[src/rtl/hcsr04_echo_responder.sv]
// HC-SR04 sensor stand-in: answers a qualified trigger pulse with an echo whose
// width encodes the programmed distance, then holds off before re-arming.
module hcsr04_echo_responder #(
    parameter int CNT_W        = 21,
    parameter int TRIG_MIN     = 500,
    parameter int BURST_CYCLES = 10000,
    parameter int CYC_PER_CM   = 2941,
    parameter int DIST_MIN     = 2,
    parameter int DIST_MAX     = 400,
    parameter int ECHO_MAX     = 1900000,
    parameter int HOLDOFF      = 500000
) (
    input  logic       clk_in,
    input  logic       rst,
    input  logic       trigger,
    input  logic [8:0] distance,
    output logic       echo,
    output logic       busy,
    output logic       trig_err,
    output logic       echo_done
);

    localparam logic [2:0] ST_IDLE    = 3'd0;
    localparam logic [2:0] ST_TRIG_HI = 3'd1;
    localparam logic [2:0] ST_BURST   = 3'd2;
    localparam logic [2:0] ST_ECHO    = 3'd3;
    localparam logic [2:0] ST_HOLDOFF = 3'd4;

    localparam logic [CNT_W-1:0] TRIG_MIN_C   = CNT_W'(TRIG_MIN);
    localparam logic [CNT_W-1:0] BURST_LAST_C = CNT_W'(BURST_CYCLES - 1);
    localparam logic [CNT_W-1:0] CYC_PER_CM_C = CNT_W'(CYC_PER_CM);
    localparam logic [CNT_W-1:0] ECHO_MAX_C   = CNT_W'(ECHO_MAX);
    localparam logic [CNT_W-1:0] HOLDOFF_C    = CNT_W'(HOLDOFF);
    localparam logic [8:0]       DIST_MIN_C   = 9'(DIST_MIN);
    localparam logic [8:0]       DIST_MAX_C   = 9'(DIST_MAX);

    logic             trig_m;
    logic             trig_s;
    logic [2:0]       state;
    logic [2:0]       state_nx;
    logic [CNT_W-1:0] count;
    logic [CNT_W-1:0] count_nx;
    logic [8:0]       dist_q;
    logic [8:0]       dist_nx;
    logic [CNT_W-1:0] target;
    logic             echo_nx;
    logic             err_nx;
    logic             done_nx;
    logic             busy_nx;

    // Out-of-range distances (including 0) report the sensor's timeout width.
    always_comb begin
        if (dist_q >= DIST_MIN_C && dist_q <= DIST_MAX_C)
            target = CNT_W'(dist_q) * CYC_PER_CM_C;
        else
            target = ECHO_MAX_C;
    end

    always_comb begin
        state_nx = state;
        count_nx = count;
        dist_nx  = dist_q;
        echo_nx  = echo;
        err_nx   = 1'b0;
        done_nx  = 1'b0;
        case (state)
            ST_IDLE: begin
                if (trig_s) begin
                    state_nx = ST_TRIG_HI;
                    count_nx = CNT_W'(1);
                end
            end
            ST_TRIG_HI: begin
                if (trig_s) begin
                    if (count < TRIG_MIN_C)
                        count_nx = count + CNT_W'(1);
                end else if (count >= TRIG_MIN_C) begin
                    dist_nx  = distance;
                    state_nx = ST_BURST;
                    count_nx = '0;
                end else begin
                    err_nx   = 1'b1;
                    state_nx = ST_IDLE;
                    count_nx = '0;
                end
            end
            ST_BURST: begin
                if (count == BURST_LAST_C) begin
                    state_nx = ST_ECHO;
                    echo_nx  = 1'b1;
                    count_nx = CNT_W'(1);
                end else begin
                    count_nx = count + CNT_W'(1);
                end
            end
            ST_ECHO: begin
                if (count == target) begin
                    state_nx = ST_HOLDOFF;
                    echo_nx  = 1'b0;
                    done_nx  = 1'b1;
                    count_nx = CNT_W'(1);
                end else begin
                    count_nx = count + CNT_W'(1);
                end
            end
            ST_HOLDOFF: begin
                if (count == HOLDOFF_C) begin
                    state_nx = ST_IDLE;
                    count_nx = '0;
                end else begin
                    count_nx = count + CNT_W'(1);
                end
            end
            default: begin
                state_nx = ST_IDLE;
                count_nx = '0;
                echo_nx  = 1'b0;
            end
        endcase
        busy_nx = (state_nx == ST_BURST) || (state_nx == ST_ECHO) ||
                  (state_nx == ST_HOLDOFF);
    end

    // Outputs are registered from next-state values so they track the state exactly.
    always_ff @(posedge clk_in) begin
        if (rst) begin
            trig_m    <= 1'b0;
            trig_s    <= 1'b0;
            state     <= ST_IDLE;
            count     <= '0;
            dist_q    <= '0;
            echo      <= 1'b0;
            busy      <= 1'b0;
            trig_err  <= 1'b0;
            echo_done <= 1'b0;
        end else begin
            trig_m    <= trigger;
            trig_s    <= trig_m;
            state     <= state_nx;
            count     <= count_nx;
            dist_q    <= dist_nx;
            echo      <= echo_nx;
            busy      <= busy_nx;
            trig_err  <= err_nx;
            echo_done <= done_nx;
        end
    end

endmodule

[config.mk]
export PLATFORM = asap7
export DESIGN_NAME = hcsr04_echo_responder
export DESIGN_NICKNAME = d
export VERILOG_FILES = /design/src/rtl/hcsr04_echo_responder.sv
export SDC_FILE = /design/constraint.sdc
export NUM_CORES = 1
export LEC_CHECK = 0
export BUFFER_PORTS_ARGS = -buffer_cell BUFx4_ASAP7_75t_R
export CAP_MARGIN = 10
export CORE_MARGIN = 1.2
export CORE_UTILIZATION = 50
export CORNER = BC
export DETAILED_ROUTE_END_ITERATION = 10
export HOLD_SLACK_MARGIN = 2.0
export PLACE_DENSITY = 0.69
export SYNTH_ARGS = -nofsm -noshare
export SYNTH_HDL_FRONTEND = slang
export SYNTH_SLANG_ARGS = --single-unit
[constraint.sdc]
# times in ps, capacitances in fF
create_clock -name clk_in -period 1400 [get_ports clk_in]
set_input_delay 210 -clock clk_in [delete_from_list [all_inputs] [get_ports clk_in]]
set_output_delay 210 -clock clk_in [all_outputs]
set_load 2 [all_outputs]
**Yosys cells after proc, flatten, opt, wreduce, memory -nomap -nowiden**

Index checks and enable logic that the tools add are counted.

- Div/mod/pow operators: 0
- Bitwise logic cells: 4
- Shift-type cells: 0
- Order comparisons: 4
- Add/sub/neg operators: 1
- Multipliers: 1
- Equality and inequality tests: 14
- Muxes and demuxes: 20
- Reduce and logical (&&, ||, !) cells: 10

Operators by type and width:

| kind | number |
|---|---|
| two-way mux 21 bit | 7 |
| one-hot mux 21 bit (5 select lines) | 1 |
| adder 21 x 1 -> 21 bit (second input constant) | 1 |
| equality test 21 x 14 -> 1 bit (second input constant) | 1 |
| equality test 21 x 19 -> 1 bit (second input constant) | 1 |
| equality test 21 bit | 1 |
| greater-or-equal comparator 21 x 9 -> 1 bit (second input constant) | 1 |
| less-than comparator 21 x 9 -> 1 bit (second input constant) | 1 |
| multiplier 9 x 12 -> 21 bit (second input constant) | 1 |
| two-way mux 3 bit | 5 |
| one-hot mux 3 bit (5 select lines) | 1 |
| equality test 3 x 2 -> 1 bit (second input constant) | 4 |
| greater-or-equal comparator 9 x 2 -> 1 bit (second input constant) | 1 |
| <= comparator 9 bit (second input constant) | 1 |
| equality test 3 bit (second input constant) | 2 |
| inequality test 2 bit (second input constant) | 3 |
| AND reduction 3 bit | 2 |
| OR reduction 3 bit | 2 |
| two-way mux 1 bit | 4 |
| inverter 1 bit | 4 |
| equality test 3 x 1 -> 1 bit (second input constant) | 1 |
| logical NOT 3 bit | 1 |
| inequality test 3 bit (second input constant) | 1 |
| one-hot mux 1 bit (3 select lines) | 1 |
| other kinds (5) | 6 |

- Output and inout port bits: 4
- Logic and storage cells: 63
- Memories: 0
- Bits of input ports: 12
- Memory bits (writable): 0
- Memory bits (read-only): 0
- Register bits: 39
- Bits in latches: 0

**Longest topological paths before layout**

Gate-level depths: netlist of run 1.

- Depth in word-level cells: 9
- Gate-level depth with buffers: 24
- Depth with buffers taken out: 21

**Worst setup path before layout of run 1**

OpenSTA, ideal clock, no wires.

- Path type: register to register
- Start: register dist_q[5]
- End: register count[14]
- Path buffers: 2
- Setup time: 15.2 ps
- Required time: 1384.8 ps
- Arrival: 635.4 ps
- Stages on the path, launching flop included: 24
- Setup slack: 749.5 ps
- Period minus slack after synthesis: 650.5 ps
- Path through: DFFHQNx1 > BUFx3 > INVx1 > FAx1 > INVx1 > AO21x1 > OA211x2 > FAx1 > INVx1 > FAx1 > OR2x2 > MAJx2 > MAJx2 > MAJx2 > AO211x2 > OA211x2 > XOR2x2 > AND2x2 > XNOR2x2 > AND4x1 > AO21x2 > BUFx6f > AOI211x1 > OA31x2

- Longest elaborated chain between the ends: 6
- Elaborated cells on any way between the ends: 8
- Classes of those cells: mul (1); order compare (2); eq/ne (1); mux (3); reduce/logical (1)

RTL lines:

| element | line | source |
|---|---|---|
| start, declared | 43 | `logic [8:0] dist_q;` |
| start signal, assigned | 141 | `dist_q <= dist_nx;` |
| branches (longest 2 deep; another with multiplier 9 x 12 -> 21 bit) | - |  |
| two-way mux 21 bit * | 53 | `if (dist_q >= DIST_MIN_C && dist_q <= DIST_MAX_C)` |
| equality test 21 bit * | 97 | `if (count == target) begin` |
| two-way mux 21 bit * | 97 |  |
| one-hot mux 21 bit (5 select lines) * | 66 | `case (state)` |
| end signal, assigned | 140 | `count <= count_nx;` |
| end, declared | 41 | `logic [CNT_W-1:0] count;` |

Every way passes the cells marked *.
A chain may end at the register's enable or synchronous reset.

**Worst setup path after layout of run 1**

- Start: register dist_q[4]
- End: register state[0]

- Longest elaborated chain between the ends: 6
- Elaborated cells on any way between the ends: 8
- Classes of those cells: mul (1); order compare (2); eq/ne (1); mux (3); reduce/logical (1)

RTL lines:

| element | line | source |
|---|---|---|
| branches (longest 2 deep; another with multiplier 9 x 12 -> 21 bit) | - |  |
| two-way mux 21 bit * | 53 |  |
| equality test 21 bit * | 97 |  |
| two-way mux 3 bit * | 97 |  |
| one-hot mux 3 bit (5 select lines) * | 66 |  |
| end signal, assigned | 139 | `state <= state_nx;` |
| end, declared | 39 | `logic [2:0] state;` |

Marked as above.

==> results of run 1 <==
-- stage by stage --
stage	hold slack (ps)	utilization (%)	worst slack, ps	total power, mW
final	33.3	53.0	612	0.0823
after global routing	36.3	53.0	590	0.0843
after CTS	33.7	53.0	619	0.0826
after detailed placement	33.5	52.2	614	0.0480
after global placement	32.9	52.1	630	0.0476
after floorplan	32.8	-	749	0.0466
-- logic make-up after synthesis --
group                    after synthesis
AO/OA/AOI/OAI                        191
XOR/XNOR                              71
adder cells (fa/ha/maj)               36
buffers and inverters                123
flip-flops                            39
AND/OR/NAND/NOR                      288
-- path summary, 6_finish.rpt --
kind,startpoint,end,slack [ps]
min reg2reg,trig_m,trig_s,33
max reg2reg,dist_q[4],state[0],612
max,dist_q[4],state[0],612
min,trig_m,trig_s,33
-- placed cells by master, fill, tap and decap left out, drive strengths merged, types with 2 or more instances in the layout --
| cell | n |
|---|---|
| OR2 | 24 |
| BUF | 22 |
| NOR2 | 29 |
| MAJ | 14 |
| XOR2 | 21 |
| NAND2 | 62 |
| OR3 | 46 |
| AO31 | 5 |
| AO22 | 5 |
| AOI221 | 2 |
| AND4 | 21 |
| OR5 | 3 |
| XNOR2 | 50 |
| AND2 | 44 |
| AND3 | 30 |
| OR4 | 14 |
| AOI21 | 9 |
| OA21 | 42 |
| NOR3 | 3 |
| OA31 | 2 |
| AOI22 | 19 |
| AO21 | 43 |
| AND5 | 12 |
| AOI211 | 6 |
| INV | 75 |
| FA | 22 |
| AO32 | 7 |
| AO211 | 2 |
| OA211 | 24 |
| DFFHQN | 39 |
| OAI21 | 22 |
-- metal layers --
layer	share of wire (%)	track usage [%]
M2	39	21.5
M4	9.9	1.41
M6	0	0
M7	0	0
M3	50	17.8
M5	0.87	0.976
-- cell type report --
cell class	instances	share of cell area [%]
clock buffer	6	1.08
multi-input combinational	586	76.5
tap	94	3.13
inverter	74	3.76
sequential	39	13.0
timing repair buffer	16	2.05
clock inverter	2	0.450
-- flip-flops by register name, summed over array words and instances, names as in the netlist --
name and flops:
count 21, dist_q 9, state 3, busy 1, echo 1, echo_done 1, trig_err 1, trig_m 1
trig_s 1
-- where the power goes --
part	switching, mW	internal [mW]	leakage (nW)
Combinational	0.00218	0.00173	56.4
Clock	0.0169	0.0191	0.980
Sequential	0.000422	0.0419	6.43
==> metrics.cfg, run 1 <==
[clock_network]
ctsHoldBuffers=0
clk_path_buf_depth=2
path_clk_slew_ps=21
cts.sinks=39
htreeDepth=2
cts_buffers=5
cts_root_buf=BUFx4
cts_tree=done
post_cts_resized=0
cts_setup_buffers=0
clk_latency_ps=45

[sta]
rsz0062_at_grt=no
max_freq_mhz=1270
drv_slew=0
hold_viol_final=0
setup_tns_ps=0
finalCriticalPeriod_ps=788
period_share_pct=56.3
slew_headroom_pct=39.7
setup_violations=0
skew_ps=3.49
worstMarginPinSlew_ps=193

[critical_path]
slowest_delay_ps=106
cp.depth=21
worstSetupStartpointType=flop
required_ps=1437
critical-path-slowest-cell=FAx1
path_max_fanout=25
reg2reg_depth=21
path_buf_inv=3
critPathKind=reg -> reg
cp-end-kind=flop
arrival_ps=825
path_delay_family=adder cells
crit_chain=INVx2 > FAx1 > INVx1 > AO21x1 > OA211x2 > FAx1 > INVx1 > FAx1 > OR2x2 > MAJx2 > MAJx2 > MAJx2 > AO211x2 > OA211x2 > XOR2x2 > AND2x2 > XNOR2x2 > AND4x1 > AO21x2 > OA211x2 > NOR2x1

[min_path]
whs_path_depth=1
hp-class=reg -> reg

[yosys]
synth_seq_cells=39
synth_flop_cell=DFFHQNx1
synth_area_per_cell_sq_um=0.114
yosys.area_share.simple_pct=31.0
ys_warn_count=1
synth.most_common_cell=INVx1
post_synth_fa_ha_maj_area_fraction_pct=7.40
synth_nets=782
yosysTopAreaCellShare_pct=13.3
netlist_area_sq_um=85.6
synth_top_area_cell=DFFHQNx1
synth_compound_area_share_pct=26.5
synth_comb_area_leader=simple AND/OR/NAND/NOR gates
synthXorXnorAreaFrac_pct=13.4
synthTopCellsByCount=71 x INVx1, 62 x NAND2x1, 46 x OR3x1
synth_cells=748
yosysUniqueCellTypes=42
ys_seq_area_share_pct=13.3
synth-async-reset-ratio_pct=0
synthTopCellsByArea=DFFHQNx1 13%, XNOR2x2 8.2%, NAND2x1 6.3%

[floorplan]
io_pins=16
core_area_sq_um=165
rows=47
die_h_um=15.5
initial_core_util_pct=51.8
dieWidth_um=15.5
die-area_sq_um=240

[layout]
stdcell_area_sq_um=87.6
nets=756
drive_gt1_share_pct=35.0
multi_input_area_sq_um=67.0
area.sequential_sq_um=11.4
area_growth_pct=2.35
num_antenna_cells=0
n_fill_cell=884
stdcell_count=817

[drt]
wl_m4_um=171
routedLengthm2_um=682
detail-route-antenna-nets=0
drc_errors=0
avgRoutedWirePerCell_um=2.12
routed_wl_um=1730
vias_per_cell=7.88
drt-initial-drc-count=237
vias=6434
m3_length_um=860
dr.pass1.iters=4

[global_routing]
grt_usage_pct=8.66
first_global_vias=5757
grt_max_degree=33
grt_pass1_wl_um=2810
grt-ovfl-total=0

[placement]
dp_hpwl_um=1370
dpl_cell_area_sq_um=86.2
port_buffers=15
place_congestion=0.570
dp.cells=809

[flow_run]
maxCapViolCount=0

[run_status]
status=finished, final reports clean

[power_and_ir_drop]
peakVddDrop_mv=0.503
p_per_area_mw_per_mm2=940
p_leak_nw=63.8

(Power assumes the default switching activity.)
==> inputs of run 2 (changes only) <==
Settings changed: PLACE_DENSITY 0.69 to 0.72.
Clock period 1400 ps to 645 ps, I/O delays scaled along.
==> run 2 against run 1 <==
  * Clock power grew 66%
  * Flip-flop and latch count is the same
  * Register-to-register slack got worse by 590 ps
  * Design area rose by 1.4%
  * Non-clock buffer count grew 21
  * Setup slack lost 590 ps
  * Critical path depth rose by 1
  * Wire length up 1.8%
  * Die area did not move
==> metrics.cfg, run 2 (same netlist as run 1, synthesis figures left out) <==
[clock_network]
ctsHoldBuffers=0  ; unchanged
cts_tree=done  ; unchanged
cts_buffers=5  ; unchanged
htreeDepth=2  ; unchanged
post_cts_resized=0  ; unchanged
cts.sinks=39  ; unchanged
path_clk_slew_ps=22  ; was 21 ps
clk_path_buf_depth=2  ; unchanged
cts_root_buf=BUFx4  ; unchanged
clk_latency_ps=44  ; was 45 ps

[drt]
avgRoutedWirePerCell_um=2.10  ; was 2.12 um
m3_length_um=920  ; was 860 um
detail-route-antenna-nets=0  ; unchanged
dr.pass1.iters=4  ; unchanged
drt-initial-drc-count=179  ; was 237
drc_errors=0  ; unchanged
routedLengthm2_um=683  ; was 682 um
vias_per_cell=7.83  ; was 7.88
routed_wl_um=1760  ; was 1730 um
wl_m4_um=144  ; was 171 um
vias=6562  ; was 6434

[floorplan]
io_pins=16  ; unchanged
core_area_sq_um=165  ; unchanged
dieWidth_um=15.5  ; unchanged
die-area_sq_um=240  ; unchanged
rows=47  ; unchanged
die_h_um=15.5  ; unchanged
initial_core_util_pct=51.8  ; unchanged

[placement]
dp_hpwl_um=1420  ; was 1370 um
port_buffers=15  ; unchanged
place_ws_ps=-7.63  ; was 614 ps
dp.cells=827  ; was 809
place_congestion=0.574  ; was 0.570

[global_routing]
grt-ovfl-total=0  ; unchanged
first_global_vias=6039  ; was 5757
grt_pass1_wl_um=2850  ; was 2810 um
grt_usage_pct=8.77  ; was 8.66%
grt_max_degree=33  ; unchanged

[power_and_ir_drop]
netSwitchingFraction_pct=26.8  ; was 23.7%
p_clk_share_pct=37.3  ; was 43.8%
switching_power_mw=0.0429  ; was 0.0195 mW
p_comb_share_pct=5.2  ; was 4.8%
p_per_area_mw_per_mm2=1800  ; was 940 mW/mm^2
p_leak_nw=66.5  ; was 63.8 nW
peakVddDrop_mv=1.09  ; was 0.503 mV
cellInternalPower_mw=0.117  ; was 0.0628 mW
seqPwrFrac_pct=57.5  ; was 51.4%

[sta]
rsz0062_at_grt=no  ; unchanged
skew_ps=4.18  ; was 3.49 ps
worstMarginPinSlew_ps=157  ; was 193 ps
slew_headroom_pct=51.0  ; was 39.7%
worst_slack_ps=23.1  ; was 612 ps
period_share_pct=96.4  ; was 56.3%
drv_slew=0  ; unchanged
finalCriticalPeriod_ps=622  ; was 788 ps
hold_ws_ps=33.7  ; was 33.3 ps
hold_viol_final=0  ; unchanged
max_freq_mhz=1610  ; was 1270 MHz
setup_violations=0  ; unchanged

[critical_path]
cp-end-kind=flop  ; unchanged
worstSetupStartpointType=flop  ; unchanged
required_ps=680  ; was 1437 ps
critPathKind=reg -> reg  ; unchanged
path_max_fanout=15  ; was 25
reg2reg_depth=22  ; was 21
arrival_ps=657  ; was 825 ps

[layout]
regMostFlops=count  ; unchanged
area_growth_pct=3.82  ; was 2.35%
final_common_cell=INVx1  ; unchanged
stdcell_count=838  ; was 817
num_antenna_cells=0  ; unchanged
largest_reg_flops=21  ; unchanged
multi_input_area_sq_um=67.0  ; unchanged
nets=777  ; was 756
drive_gt1_share_pct=37.0  ; was 35.0%
area.sequential_sq_um=11.4  ; unchanged
reg_top3=count x21, dist_q x9, state x3  ; unchanged
n_fill_cell=870  ; was 884
layout_common_cells=70 x INVx1, 62 x NAND2x1, 46 x OR3x1  ; was 71 x INVx1, 62 x NAND2x1, 46 x OR3x1

[min_path]
whs_path_depth=1  ; unchanged
hp-class=reg -> reg  ; unchanged

[run_status]
status=finished, final reports clean  ; unchanged

[flow_run]
maxCapViolCount=0  ; unchanged

==> run 2: cell count changes in the layout (fill, tap and decap cells not counted) <==
cell          change
BUFx10            +1
BUFx24            -1
INVx6             +1
BUFx12f           -1
INVx5             +1
CKINVDCx5p33      -1
INVx2             +1
BUFx3            +21
INVx1             -1
==> run 2: final timing paths <==
path	start	to	slack, ps
worst max-delay path	dist_q[4]	count[11]	23
worst min register to register	trig_m	trig_s	34
worst min-delay path	trig_m	trig_s	34
worst max register to register	dist_q[4]	count[11]	23
==> run 2: worst max-delay path: stages, from the launching register on <==
cell and delay (ps):
DFFHQNx1 43, INVx2 19, FAx1 58, INVx1 17, AO21x1 18, OA211x2 29, FAx1 28, INVx1 14
FAx1 53, BUFx3 20, OR2x2 20, MAJx2 30, OA21x2 24, OA21x2 21, OR5x1 34, AND4x1 14
OA211x2 26, AND4x1 14, AND5x2 22, AO21x2 38, BUFx3 33, AOI22x1 14, OA21x2 19
==> run 2: per-layer routing <==
metal	vias up	track usage, %	share of wire, %
M1	2542	-	-
M2	3659	20.9	39
M3	344	18.9	52
M4	17	1.42	8.2
M5	0	0.774	0.80
M6	0	0	0
M7	-	0	0
==> run 2: metrics by stage <==
step                TNS [ps]  area (sq um)  power, mW  util, %
floorplan                  0          85.6      0.101        -
global placement           0          87.6      0.103     53.0
detailed placement     -49.6          87.8      0.104     53.1
CTS                        0          88.8      0.160     53.8
global route               0          88.8      0.163     53.8
finish                     0          88.8      0.160     53.8
==> run 2: final cells by class <==
class	count	area share, %
Clock buffer	5	0.575
Timing Repair Buffer	37	4.02
Multi-Input combinational cell	586	75.5
Sequential cell	39	12.8
Clock inverter	3	0.328
Tap cell	94	3.09
Inverter	74	3.73
==> run 2: power groups by stage <==
stage	registers, mW	logic (mW)	clock network, mW
4_1_cts	0.0919	0.00831	0.0596
2_1_floorplan	0.0950	0.00612	0
3_5_place_dp	0.0956	0.00828	0
5_1_grt	0.0919	0.00870	0.0624
6_report	0.0919	0.00839	0.0596
3_3_place_gp	0.0956	0.00763	0
==> run 2: timing repair <==
action,4_1_cts,5_1_grt
setup buffers,3,0
pin swaps,2,1
setup endpoints to repair,7,2
gates cloned,0,0
